`src/rtl/shift_register_bank.sv`:
```
// Purpose: chain of DEPTH registers, WIDTH bits each, with a wrapping view pointer for LEDs and 7-segment digits.
// Latency: a strobe edge updates state; outputs are combinational from state and change 1 cycle after the strobe.
// Backpressure: none; every strobe acts in the cycle it is high, and a held strobe acts once per cycle.
module shift_register_bank #(
   parameter int WIDTH = 8,
   parameter int DEPTH = 4,
   localparam int NDIG = WIDTH / 4,
   localparam int PW   = $clog2(DEPTH)
) (
   input  logic              clock,
   input  logic              reset,
   input  logic              write_strobe,
   input  logic              shift_strobe,
   input  logic              clear_strobe,
   input  logic              view_strobe,
   input  logic              rotate_mode,
   input  logic [WIDTH-1:0]  data_in,
   output logic [WIDTH-1:0]  led_head,
   output logic [WIDTH-1:0]  led_view,
   output logic [PW-1:0]     view_index,
   output logic [PW:0]       fill_count,
   output logic              full,
   output logic [7*NDIG-1:0] digits
);

   // Active-low segment patterns, bit 6 = g down to bit 0 = a.
   function automatic logic [6:0] hex2digit(input logic [3:0] nib);
      case (nib)
         4'h0: hex2digit = 7'b1000000;
         4'h1: hex2digit = 7'b1111001;
         4'h2: hex2digit = 7'b0100100;
         4'h3: hex2digit = 7'b0110000;
         4'h4: hex2digit = 7'b0011001;
         4'h5: hex2digit = 7'b0010010;
         4'h6: hex2digit = 7'b0000010;
         4'h7: hex2digit = 7'b1111000;
         4'h8: hex2digit = 7'b0000000;
         4'h9: hex2digit = 7'b0010000;
         4'hA: hex2digit = 7'b0001000;
         4'hB: hex2digit = 7'b0000011;
         4'hC: hex2digit = 7'b1000110;
         4'hD: hex2digit = 7'b0100001;
         4'hE: hex2digit = 7'b0000110;
         default: hex2digit = 7'b0001110;
      endcase
   endfunction

   logic [WIDTH-1:0] stage [DEPTH];
   logic [DEPTH-1:0] valid;
   logic [PW-1:0]    view_ptr;

   // Stage chain and valid bits: reset > clear > write/shift > hold.
   always_ff @(posedge clock) begin
      if (reset) begin
         for (int i = 0; i < DEPTH; i++) stage[i] <= '0;
         valid <= '0;
      end else if (clear_strobe) begin
         for (int i = 0; i < DEPTH; i++) stage[i] <= '0;
         valid <= '0;
      end else begin
         if (shift_strobe) begin
            for (int i = 1; i < DEPTH; i++) begin
               stage[i] <= stage[i-1];
               valid[i] <= valid[i-1];
            end
         end
         // A write always owns stage 0, replacing the rotate / zero feed of a shift.
         if (write_strobe) begin
            stage[0] <= data_in;
            valid[0] <= 1'b1;
         end else if (shift_strobe) begin
            stage[0] <= rotate_mode ? stage[DEPTH-1] : '0;
            valid[0] <= rotate_mode ? valid[DEPTH-1] : 1'b0;
         end
      end
   end

   // View pointer wraps at DEPTH-1 so non-power-of-two depths never select a missing stage.
   always_ff @(posedge clock) begin
      if (reset) begin
         view_ptr <= '0;
      end else if (view_strobe) begin
         view_ptr <= (view_ptr == PW'(DEPTH - 1)) ? '0 : view_ptr + 1'b1;
      end
   end

   // Viewed stage selected with an explicit compare so unused pointer codes read as zero.
   always_comb begin
      led_view = '0;
      for (int i = 0; i < DEPTH; i++) begin
         if (view_ptr == PW'(i)) led_view = stage[i];
      end
   end

   // Popcount of the valid bits.
   always_comb begin
      fill_count = '0;
      for (int i = 0; i < DEPTH; i++) begin
         fill_count = fill_count + (PW+1)'(valid[i]);
      end
   end

   // Slice 0 carries the most significant nibble of the viewed stage.
   always_comb begin
      digits = '0;
      for (int k = 0; k < NDIG; k++) begin
         digits[7*k +: 7] = hex2digit(led_view[4*(NDIG-1-k) +: 4]);
      end
   end

   assign led_head   = stage[0];
   assign view_index = view_ptr;
   assign full       = (fill_count == (PW+1)'(DEPTH));

endmodule

```
`config.mk`:
```
export PLATFORM = asap7
export DESIGN_NAME = shift_register_bank
export DESIGN_NICKNAME = d
export VERILOG_FILES = /design/src/rtl/shift_register_bank.sv
export SDC_FILE = /design/constraint.sdc
export NUM_CORES = 1
export LEC_CHECK = 0
export BUFFER_PORTS_ARGS = -buffer_cell BUFx2_ASAP7_75t_R
export CORE_ASPECT_RATIO = 1.1
export CORE_UTILIZATION = 50
export CORNER = TC
export DETAILED_ROUTE_END_ITERATION = 7
export PLACE_DENSITY = 0.76
export SYNTH_ARGS = -nofsm -noshare
export SYNTH_HDL_FRONTEND = slang
export SYNTH_SLANG_ARGS = --single-unit
export TNS_END_PERCENT = 30
```
`constraint.sdc`:
```
# times in ps, capacitances in fF
create_clock -name clock -period 800 [get_ports clock]
set_clock_uncertainty 20 [all_clocks]
set_input_delay 40 -clock clock [delete_from_list [all_inputs] [get_ports clock]]
set_output_delay 40 -clock clock [all_outputs]
set_load 1 [all_outputs]
```
### After elaboration in Yosys (flattened, before gate mapping)

Memories as Yosys holds them, arrays and structs flattened.
Index checks and enable logic that the tools add are counted.

* bits in registers: 6
* RAM bits: 32
* ROM bits: 224
* input bits: 15
* output and inout bits: 36
* word-level logic and storage cells: 61
* memories: 3

Memories
* (no name shown): words 16, bits a word 7, read ports 1, clocked after Yosys merged registers in 0, write ports 0, line 28 `case (nib)`
* (no name shown): words 16, bits a word 7, read ports 1, clocked after Yosys merged registers in 0, write ports 0, line 28
* stage: words 4, bits a word 8, read ports 4, clocked after Yosys merged registers in 0, write ports 4, line 48 `logic [WIDTH-1:0] stage [DEPTH];`

* $add $sub $neg: 4
* equal/unequal tests: 4
* muxes and demuxes: 35
* bitwise operators: 9
* reduce and logical (&&, ||, !) cells: 3

Operator list (number)
* two-way mux 8 bit: 14
* two-way mux 1 bit: 20
* OR 1 bit: 9
* == test 2 bit (second input constant): 2
* adder 2 x 1 -> 3 bit: 1
* adder 3 x 1 -> 3 bit: 1
* == test 3 bit (second input constant): 1
* adder 1 x 1 -> 2 bit: 1
* adder 2 x 1 -> 2 bit (second input constant): 1
* == test 2 x 1 -> 1 bit (second input constant): 1
* zero test 2 bit: 1
* two-way mux 2 bit: 1
* nonzero test 2 bit: 1
* OR reduction 2 bit: 1

### Longest topological paths before layout

Gate-level depths: netlist of run 1.

* word-level depth: 6
* depth in mapped cells: 8
* mapped depth without buffers: 6

### Worst setup path before layout of run 1

Ideal clock, no wire load.

* path type: register to output
* start point: register view_ptr[1] (netlist: view_index[1])
* end point: output digits[10]
* arrival: 240.2 ps
* required time: 740.0 ps
* slack: 499.8 ps
* cell stages (with the launch flop): 8
* path buffers: 2
* cell sequence: DFFHQNx1 -> BUFx6f -> BUFx12f -> NAND2x1 -> OA211x2 -> OA211x2 -> OA211x2 -> OR3x1

* word-level cells in the longest chain between the ends: 6
* elaborated cells on any way between the ends: 9
* classes of those cells: 3 x eq/ne; 4 x mux; 1 x reduce/logical; 1 x memory

Ends and longest elaborated chain
* start: declaration: line 50 `logic [PW-1:0] view_ptr;`
* start signal: assignment: line 83 `view_ptr <= (view_ptr == PW'(DEPTH - 1)) ? '0 : view_ptr + 1'b1;`
* zero test 2 bit: line 91 `if (view_ptr == PW'(i)) led_view = stage[i];`
* two-way mux 8 bit (3 in series): line 91
* two-way mux 8 bit (*): line 91
* memory (16 x 7 bit) (*)
* end: declaration: line 23 `output logic [7*NDIG-1:0] digits`

Mark *: on every way between the ends. The rest lies on a longest branch, timed or not.

### Worst setup path in the final report of run 1

* start point: register view_ptr[1] (netlist: view_index[1])
* end point: output digits[7]

Same word-level chain as after synthesis.

==> results.toml, run 1 <==
[place]
place.gp.congestion = 0.541
dp_hpwl_um = 488
port-buffer-count = 50
dp_cells = 385

[timing]
tightest_slew_ps = 219
period_needed_ps = 474
maxSlewHeadroom = 0.314
setup_viol = 0
min_period_over_period = 0.593
rsz0062_at_grt = "false"
fin_worst_hold_slack_ps = 7.12
hold_viol = 0
fin_setup_tns_ps = 0
max_freq_mhz = 2110
slew_viol_final = 0

[floorplan]
ios = 51
die-height_um = 10.9
die-area_um2 = 111
num_rows = 32
die_x_um = 10.1
core-area_um2 = 69.5
start_util = 0.522

[clock_tree]
holdBufCountCts = 13
clk_latency_ps = 54
path_clk_slew_ps = 36
root_buffer = "BUFx2"
cts_buffers = 5
postCtsSetupBuffers = 0
cts_tree = "done"
clk_path_buf_depth = 2
htreeDepth = 2
cts.sinks = 38
cts_resized = 0

[global_route]
grt_pass1_wl_um = 1070
m4_usage = 0.0300
grt_util_m3 = 0.139
track_usage = 0.0722
grt_most_used_layer = "M2"
first_global_vias = 2458
use_m2 = 0.165
grt_start_max_net_pins = 47
grt-ovfl-total = 0

[synthesis]
synthAdderAreaFrac = 0.0129
synth.net_count = 306
synth_comb_area_leader = "compound AO/OA/AOI/OAI gates"
syn-cell-area_um2 = 36.3
ys_warn_count = 1
syn_inst = 290
yosysSeqAreaShare = 0.305
yosysUniqueCellTypes = 32
syn_area_per_cell_um2 = 0.125
yosys.area_share.simple = 0.243
synth-xor-area-share = 0.0133
synth_compound_area_frac = 0.318
ys_ff_latch = 38

[outcome]
status = "finished clean"

[route]
firstDrtPassIters = 4
avgViaCountPerCell = 6.70
drt-total-wl_um = 658
ant_nets = 0
drc = 0
avgRoutedWirePerCell_um = 1.62
num_vias = 2719
drt_iter0_markers = 95

[setup_path]
crit_type = "flop to primary output"
cp_top_family = "flip-flops"
worstPathArrival_ps = 414
cp-end-kind = "primary output"
cp.required_ps = 740
path_buf_inv = 3
slowest_delay_ps = 139
worstPathCellList = "INVx3 -> AO211x2 -> AND2x2 -> INVx2 -> XNOR2x2 -> AO21x1 -> BUFx2"
worst_setup_path_start_kind = "flop"
cpMaxStageDelayCell = "DFFHQNx1"
cp_max_fo = 26

[cells_and_area]
diodes = 0
finalNetCount = 357
fin_cells = 406
area_growth_pct = 15.0
drive_gt1_frac = 0.488

[power_and_ir_drop]
leakagePower_nw = 37.4
peakVddDrop_uv = 990
power_w = 0.000145
powerDensity_nw_per_um2 = 3480

[run]
cap_viol_max_count = 0

[worst_hold_path]
hold_class = "input port to flop"
-- per-stage QoR --
step,area (um^2),utilization,setup slack (ps)
2_1_floorplan,36.3,-,500
3_3_place_gp,39.9,0.574,395
3_5_place_dp,39.9,0.574,390
4_1_cts,41.7,0.600,324
5_1_grt,41.7,0.600,308
6_report,41.7,0.600,326
-- power breakdown --
group,total [W],switching (W),internal (W)
logic,0.0000478,0.0000229,0.0000248
clock network,0.0000362,0.0000189,0.0000173
registers,0.0000614,0.00000307,0.0000583
-- layout make-up --
| cell class | count | area, um^2 |
|---|---|---|
| Tap cell | 64 | 1.87 |
| Fill cell | 387 | 27.8 |
| Inverter | 41 | 2.03 |
| Sequential cell | 38 | 11.1 |
| Timing Repair Buffer | 63 | 4.59 |
| Clock buffer | 7 | 0.773 |
| Multi-Input combinational cell | 192 | 21.3 |
| Clock inverter | 1 | 0.0729 |
-- worst min-delay path, stage by stage --
cell,delay [ps]
BUFx2,13
BUFx2,17
BUFx2,19
NOR2x1,10
-- cell families after synthesis --
family / after synthesis
simple gates: 95
compound gates: 91
buf+inv: 60
flops: 38
xor+xnor: 3
fa+ha+maj: 3
-- flip-flops by register name (all words and copies together), names as in the netlist --
| register | count |
|---|---|
| valid | 4 |
| stage | 32 |
| view_index | 2 |
-- synthesized netlist by cell type (all sizes together) --
| library cell | number | area share |
|---|---|---|
| AND2 | 18 | 0.048 |
| AND3 | 13 | 0.031 |
| AND4 | 9 | 0.025 |
| AO21 | 16 | 0.039 |
| AO211 | 8 | 0.051 |
| AO221 | 4 | 0.016 |
| AO32 | 2 | 0.0064 |
| AO33 | 3 | 0.012 |
| AOI21 | 2 | 0.0064 |
| AOI211 | 5 | 0.024 |
| BUF | 19 | 0.051 |
| DFFHQN | 38 | 0.31 |
| FA | 1 | 0.0056 |
| INV | 41 | 0.056 |
| MAJ | 2 | 0.0072 |
| NAND2 | 37 | 0.089 |
| NOR2 | 9 | 0.027 |
| OA21 | 5 | 0.014 |
| OA211 | 45 | 0.14 |
| OAI22 | 1 | 0.0040 |
| OR3 | 7 | 0.017 |
| OR4 | 2 | 0.0056 |
| XNOR2 | 1 | 0.0044 |
| XOR2 | 2 | 0.0088 |
-- cells in the final DEF (no fill, tap or decap) --
cell type  synthesis  layout
NOR2x1             6       6
AO211x2            8       8
BUFx2             14      68
AND4x1             9       9
AOI211x1           5       5
INVx3              3       4
AND2x4             3       3
AO33x2             3       3
AO221x1            4       4
NAND2x1           37      37
INVx2              4       4
MAJx2              2       2
FAx1               1       1
AOI21x1            2       2
AO21x1            16      16
AND2x2            15      15
OR4x1              2       2
INVx1             32      32
NOR2x2             3       3
OR3x1              7       7
INVx4              2       2
XOR2x2             2       2
OAI22x1            1       1
OA21x2             5       5
AND3x1            13      13
OA211x2           45      45
BUFx10             0       2
XNOR2x2            1       1
AO32x1             2       2
DFFHQNx1          38      38
-- layer usage --
layer / wire, um / part of all wire
M5: 13 / 0.020
M6: 0 / 0
M3: 303 / 0.46
M2: 264 / 0.40
M7: 0 / 0
M4: 76 / 0.12
-- path summary, 6_finish.rpt --
kind | startpoint | endpoint | slack, ps | cells past startpoint
max | view_index[1]$_SDFFE_PP0P_ | digits[7] | 326 | 7
min | reset | view_index[0]$_SDFFE_PP0P_ | 7 | 4
max reg2reg | view_index[1]$_SDFFE_PP0P_ | view_index[1]$_SDFFE_PP0P_ | 508 | 4
min reg2reg | stage[2][5]$_SDFFE_PP0P_ | stage[3][5]$_SDFFCE_PN0P_ | 59 | 2
No activity file was read; power rests on OpenSTA's default activity.
==> inputs of run 2 (changes only) <==
Clock period 800 ps to 480 ps, I/O delays scaled along.
==> run 2 against run 1 <==
Register-to-register slack worse by 270 ps. Sequential share of layout area down 0.60 points. Critical endpoint is now digits[0]. Flip-flop and latch count stayed put. Non-clock buffer count rose by 17. Sequential power rose by 64%. First-iteration DRC count up 56%. Count of clock-buffer cells in the layout did not move. Via count grew 3.4%. Worst setup slack worse by 280 ps. Power increased by 57%. Global-route usage up 0.14 points. Largest cell class unchanged.
==> results.toml, run 2 (synthesis results as in run 1) <==
[outcome]
status = "finished clean"

[cells_and_area]
largest_reg_flops = 32
mostFrequentLayoutCells = "BUFx2 (83), OA211x2 (45), DFFHQNx1 (38)"
diodes = 0
fillerInstances = 413
seqCellArea_um2 = 11.1
drive_gt1_frac = 0.511
largest_register = "stage"
finalNetCount = 374
multi_input_area_um2 = 21.3
final_common_cell = "BUFx2"
area_growth_pct = 17.6

[route]
firstDrtPassIters = 4
ant_nets = 0
drc = 0
num_vias = 2811
avgViaCountPerCell = 6.66
drt_iter0_markers = 148
drt-total-wl_um = 674
avgRoutedWirePerCell_um = 1.60

[clock_tree]
clk_path_buf_depth = 2
cts_resized = 0
postCtsSetupBuffers = 0
cts.sinks = 38
cts_buffers = 5
cts_tree = "done"
root_buffer = "BUFx2"
htreeDepth = 2
clk_latency_ps = 53
holdBufCountCts = 26
path_clk_slew_ps = 34

[place]
place.gp.congestion = 0.538
dp_hpwl_um = 487
port-buffer-count = 50

[global_route]
grt_start_max_net_pins = 46
first_global_vias = 2614
grt_pass1_wl_um = 1100
grt-ovfl-total = 0
track_usage = 0.0736

[setup_path]
worstPathArrival_ps = 386
crit_type = "flop to primary output"
r2r_cells = 4
cp_max_fo = 14
rrSetupSlack_ps = 235
path_buf_inv = 3
worst_setup_path_start_kind = "flop"
cpMaxStageDelayCell = "DFFHQNx1"
slowest_delay_ps = 105
r2r_end = "view_index[1]$_SDFFE_PP0P_"
worstPathCellList = "BUFx3 -> NAND2x1 -> OA211x2 -> NOR2x2 -> INVx4 -> AND4x1 -> OR4x1 -> BUFx2"
r2r-start = "view_index[1]$_SDFFE_PP0P_"
cp.required_ps = 436
cp_top_family = "flip-flops"
cp-end-kind = "primary output"

[run]
cap_viol_max_count = 0

[power_and_ir_drop]
power_w = 0.000228
powerDensity_nw_per_um2 = 5350
peakVddDrop_uv = 1220
leakagePower_nw = 38.4

[timing]
fin_setup_tns_ps = 0
maxSlewHeadroom = 0.420
setup_viol = 0
max_freq_mhz = 2320
period_needed_ps = 430
rsz0062_at_grt = "false"
hold_viol = 0
slew_viol_final = 0
min_period_over_period = 0.897
tightest_slew_ps = 186

[floorplan]
die-area_um2 = 111
start_util = 0.522
die_x_um = 10.1
die-height_um = 10.9
core-area_um2 = 69.5
ios = 51
num_rows = 32

[worst_hold_path]
worst_hold_startpoint = "write_strobe"
min_path_cells = 3
hold_class = "input port to flop"
whs_endpoint = "valid[0]$_SDFFE_PP0P_"
==> run 2: how the worst max path moves through the flow <==
stage / start / end / depth (start not counted)
2_1_floorplan: view_index[1]$_SDFFE_PP0P_ / digits[10] / 7
3_3_place_gp: view_index[1]$_SDFFE_PP0P_ / digits[0] / 8
3_5_place_dp: view_index[1]$_SDFFE_PP0P_ / digits[0] / 8
4_1_cts: view_index[1]$_SDFFE_PP0P_ / digits[0] / 8
5_1_grt: view_index[1]$_SDFFE_PP0P_ / digits[0] / 8
6_report: view_index[1]$_SDFFE_PP0P_ / digits[0] / 8
==> run 2: routing by layer <==
metal,up-vias,GRT usage,wire [um],part of all wire
M5,0,0.0173,13,0.019
M3,128,0.140,317,0.47
M6,0,0,0,0
M2,1507,0.174,279,0.41
M7,-,0,0,0
M1,1157,-,-,-
M4,19,0.0274,63,0.093
==> run 2: worst register-to-register path, stage by stage, from the launching register on <==
cell and delay (ps):
DFFHQNx1 105, INVx3 43, OR3x1 38, AOI21x1 12, BUFx2 19
==> run 2: power breakdown <==
part	switching (W)	internal, W	total [W]
Clock	0.0000291	0.0000147	0.0000438
Sequential	0.00000353	0.0000972	0.000101
Combinational	0.0000406	0.0000429	0.0000836
==> run 2: final cells by class <==
type / instances / share of cell area
clock buffers: 7 / 0.0120
inverters: 41 / 0.0475
multi-input cells: 192 / 0.499
flip-flops and latches: 38 / 0.260
well taps: 64 / 0.0437
repair buffers: 80 / 0.138
==> run 2: metrics by stage <==
step	hold slack [ps]	instance area, um^2	util	setup WS [ps]	cells
after CTS	1.87	42.7	0.614	50.0	422
after floorplan	-1.29	36.3	-	196	290
after global routing	0.782	42.7	0.614	35.3	422
final	4.54	42.7	0.614	49.6	422
after detailed placement	22.7	40.3	0.579	113	389
after global placement	22.7	40.3	0.579	121	389
==> inputs of run 3 (changes only) <==
Clock period 480 ps to 460 ps, I/O delays scaled along.
==> run 3 against run 2 <==
Combinational power rose by 4.1%. Count of clock-buffer cells in the layout did not move. Sequential share of layout area did not move. Register-to-register slack got worse by 19 ps.
==> results.toml, run 3 (synthesis results as in run 1) <==
[route]
avgRoutedWirePerCell_um = 1.59
firstDrtPassIters = 4
num_vias = 2772
drt-total-wl_um = 671
wl_m2_um = 272
wl_m3_um = 317
avgViaCountPerCell = 6.57
dr_wl_m4_um = 65
drt_iter0_markers = 118
ant_nets = 0
drc = 0

[cells_and_area]
drive_gt1_frac = 0.511
largest_reg_flops = 32
diodes = 0
fillerInstances = 411
finalNetCount = 374
area_growth_pct = 17.6
largest_register = "stage"
final_common_cell = "BUFx2"
mostFrequentLayoutCells = "BUFx2 (83), OA211x2 (45), DFFHQNx1 (38)"

[clock_tree]
cts_tree = "done"
postCtsSetupBuffers = 0
cts_buffers = 5
root_buffer = "BUFx2"
path_clk_slew_ps = 32
cts.sinks = 38
clk_path_buf_depth = 2
clk_latency_ps = 52
htreeDepth = 2

[run]
cap_viol_max_count = 0

[setup_path]
cp-end-kind = "primary output"
worst_setup_path_start_kind = "flop"
crit_type = "flop to primary output"
slowest_delay_ps = 104
cpMaxStageDelayCell = "DFFHQNx1"
cp_max_fo = 14
worstPathArrival_ps = 383
cp_top_family = "simple AND/OR/NAND/NOR gates"
path_buf_inv = 3
cp.required_ps = 417
worstPathCellList = "BUFx3 -> AND2x2 -> AO211x2 -> AND2x4 -> INVx2 -> AND4x1 -> OR4x1 -> BUFx2"

[floorplan]
die_x_um = 10.1
ios = 51
core-area_um2 = 69.5
die-area_um2 = 111
num_rows = 32
start_util = 0.522
die-height_um = 10.9

[global_route]
track_usage = 0.0762
first_global_vias = 2694
grt_pass1_wl_um = 1130
grt-ovfl-total = 0
grt_start_max_net_pins = 46

[place]
port-buffer-count = 50
place.gp.congestion = 0.536
dp_hpwl_um = 495

[power_and_ir_drop]
powerDensity_nw_per_um2 = 5560
leakagePower_nw = 38.4
power_w = 0.000237
peakVddDrop_uv = 1760

[timing]
max_freq_mhz = 2350
maxSlewHeadroom = 0.417
period_needed_ps = 426
tightest_slew_ps = 187
fin_setup_tns_ps = 0
slew_viol_final = 0
setup_viol = 0
rsz0062_at_grt = "false"
min_period_over_period = 0.926
hold_viol = 0

[worst_hold_path]
hold_class = "input port to flop"

[outcome]
status = "finished clean"
run 3: report_power, final:
group | switching (W) | internal [W]
clock | 0.0000296 | 0.0000154
sequential | 0.00000371 | 0.000101
combinational | 0.0000421 | 0.0000448
total | 0.0000754 | 0.000162
run 3: final timing paths:
check,startpoint,end,slack [ps],depth (start not counted)
worst min register to register,stage[1][1]$_SDFFCE_PN0P_,stage[1][1]$_SDFFCE_PN0P_,59,2
worst max register to register,view_index[1]$_SDFFE_PP0P_,view_index[1]$_SDFFE_PP0P_,216,4
worst max-delay path,view_index[1]$_SDFFE_PP0P_,digits[0],34,8
worst min-delay path,write_strobe,valid[0]$_SDFFE_PP0P_,3,3
run 3: routing by layer:
metal,up-vias,part of all wire,global-route usage
M1,1157,-,-
M2,1451,0.41,0.179
M3,144,0.47,0.147
M4,20,0.097,0.0274
M5,0,0.021,0.0188
M6,0,0,0
M7,-,0,0
run 3: repair_timing:
item                      CTS  global route
resized for setup           0             0
hold endpoints to repair   11             0
hold buffers               26             0
run 3: worst reg2reg max path, delay by kind of cell (launching register included):
kind | cells | stage delay (ps)
AO/OA/AOI/OAI | 1 | 13
buffers and inverters | 2 | 61
flip-flops | 1 | 104
AND/OR/NAND/NOR | 1 | 39
run 3: area by class of cell:
cell class	count	area, um^2	area share
clock buffers	7	0.510	0.0120
inverters	41	2.03	0.0475
multi-input cells	192	21.3	0.499
flip-flops and latches	38	11.1	0.260
well taps	64	1.87	0.0437
repair buffers	80	5.89	0.138
run 3: stage by stage:
| stage | setup slack (ps) | util | hold slack [ps] | instance area, um^2 | std cells |
|---|---|---|---|---|---|
| 2_1_floorplan | 177 | - | -2.29 | 36.3 | 290 |
| 3_3_place_gp | 102 | 0.579 | 21.6 | 40.3 | 389 |
| 3_5_place_dp | 96.2 | 0.579 | 21.2 | 40.3 | 389 |
| 4_1_cts | 34.1 | 0.614 | 1.62 | 42.7 | 422 |
| 5_1_grt | 19.4 | 0.614 | 0.0621 | 42.7 | 422 |
| 6_report | 34.2 | 0.614 | 3.13 | 42.7 | 422 |
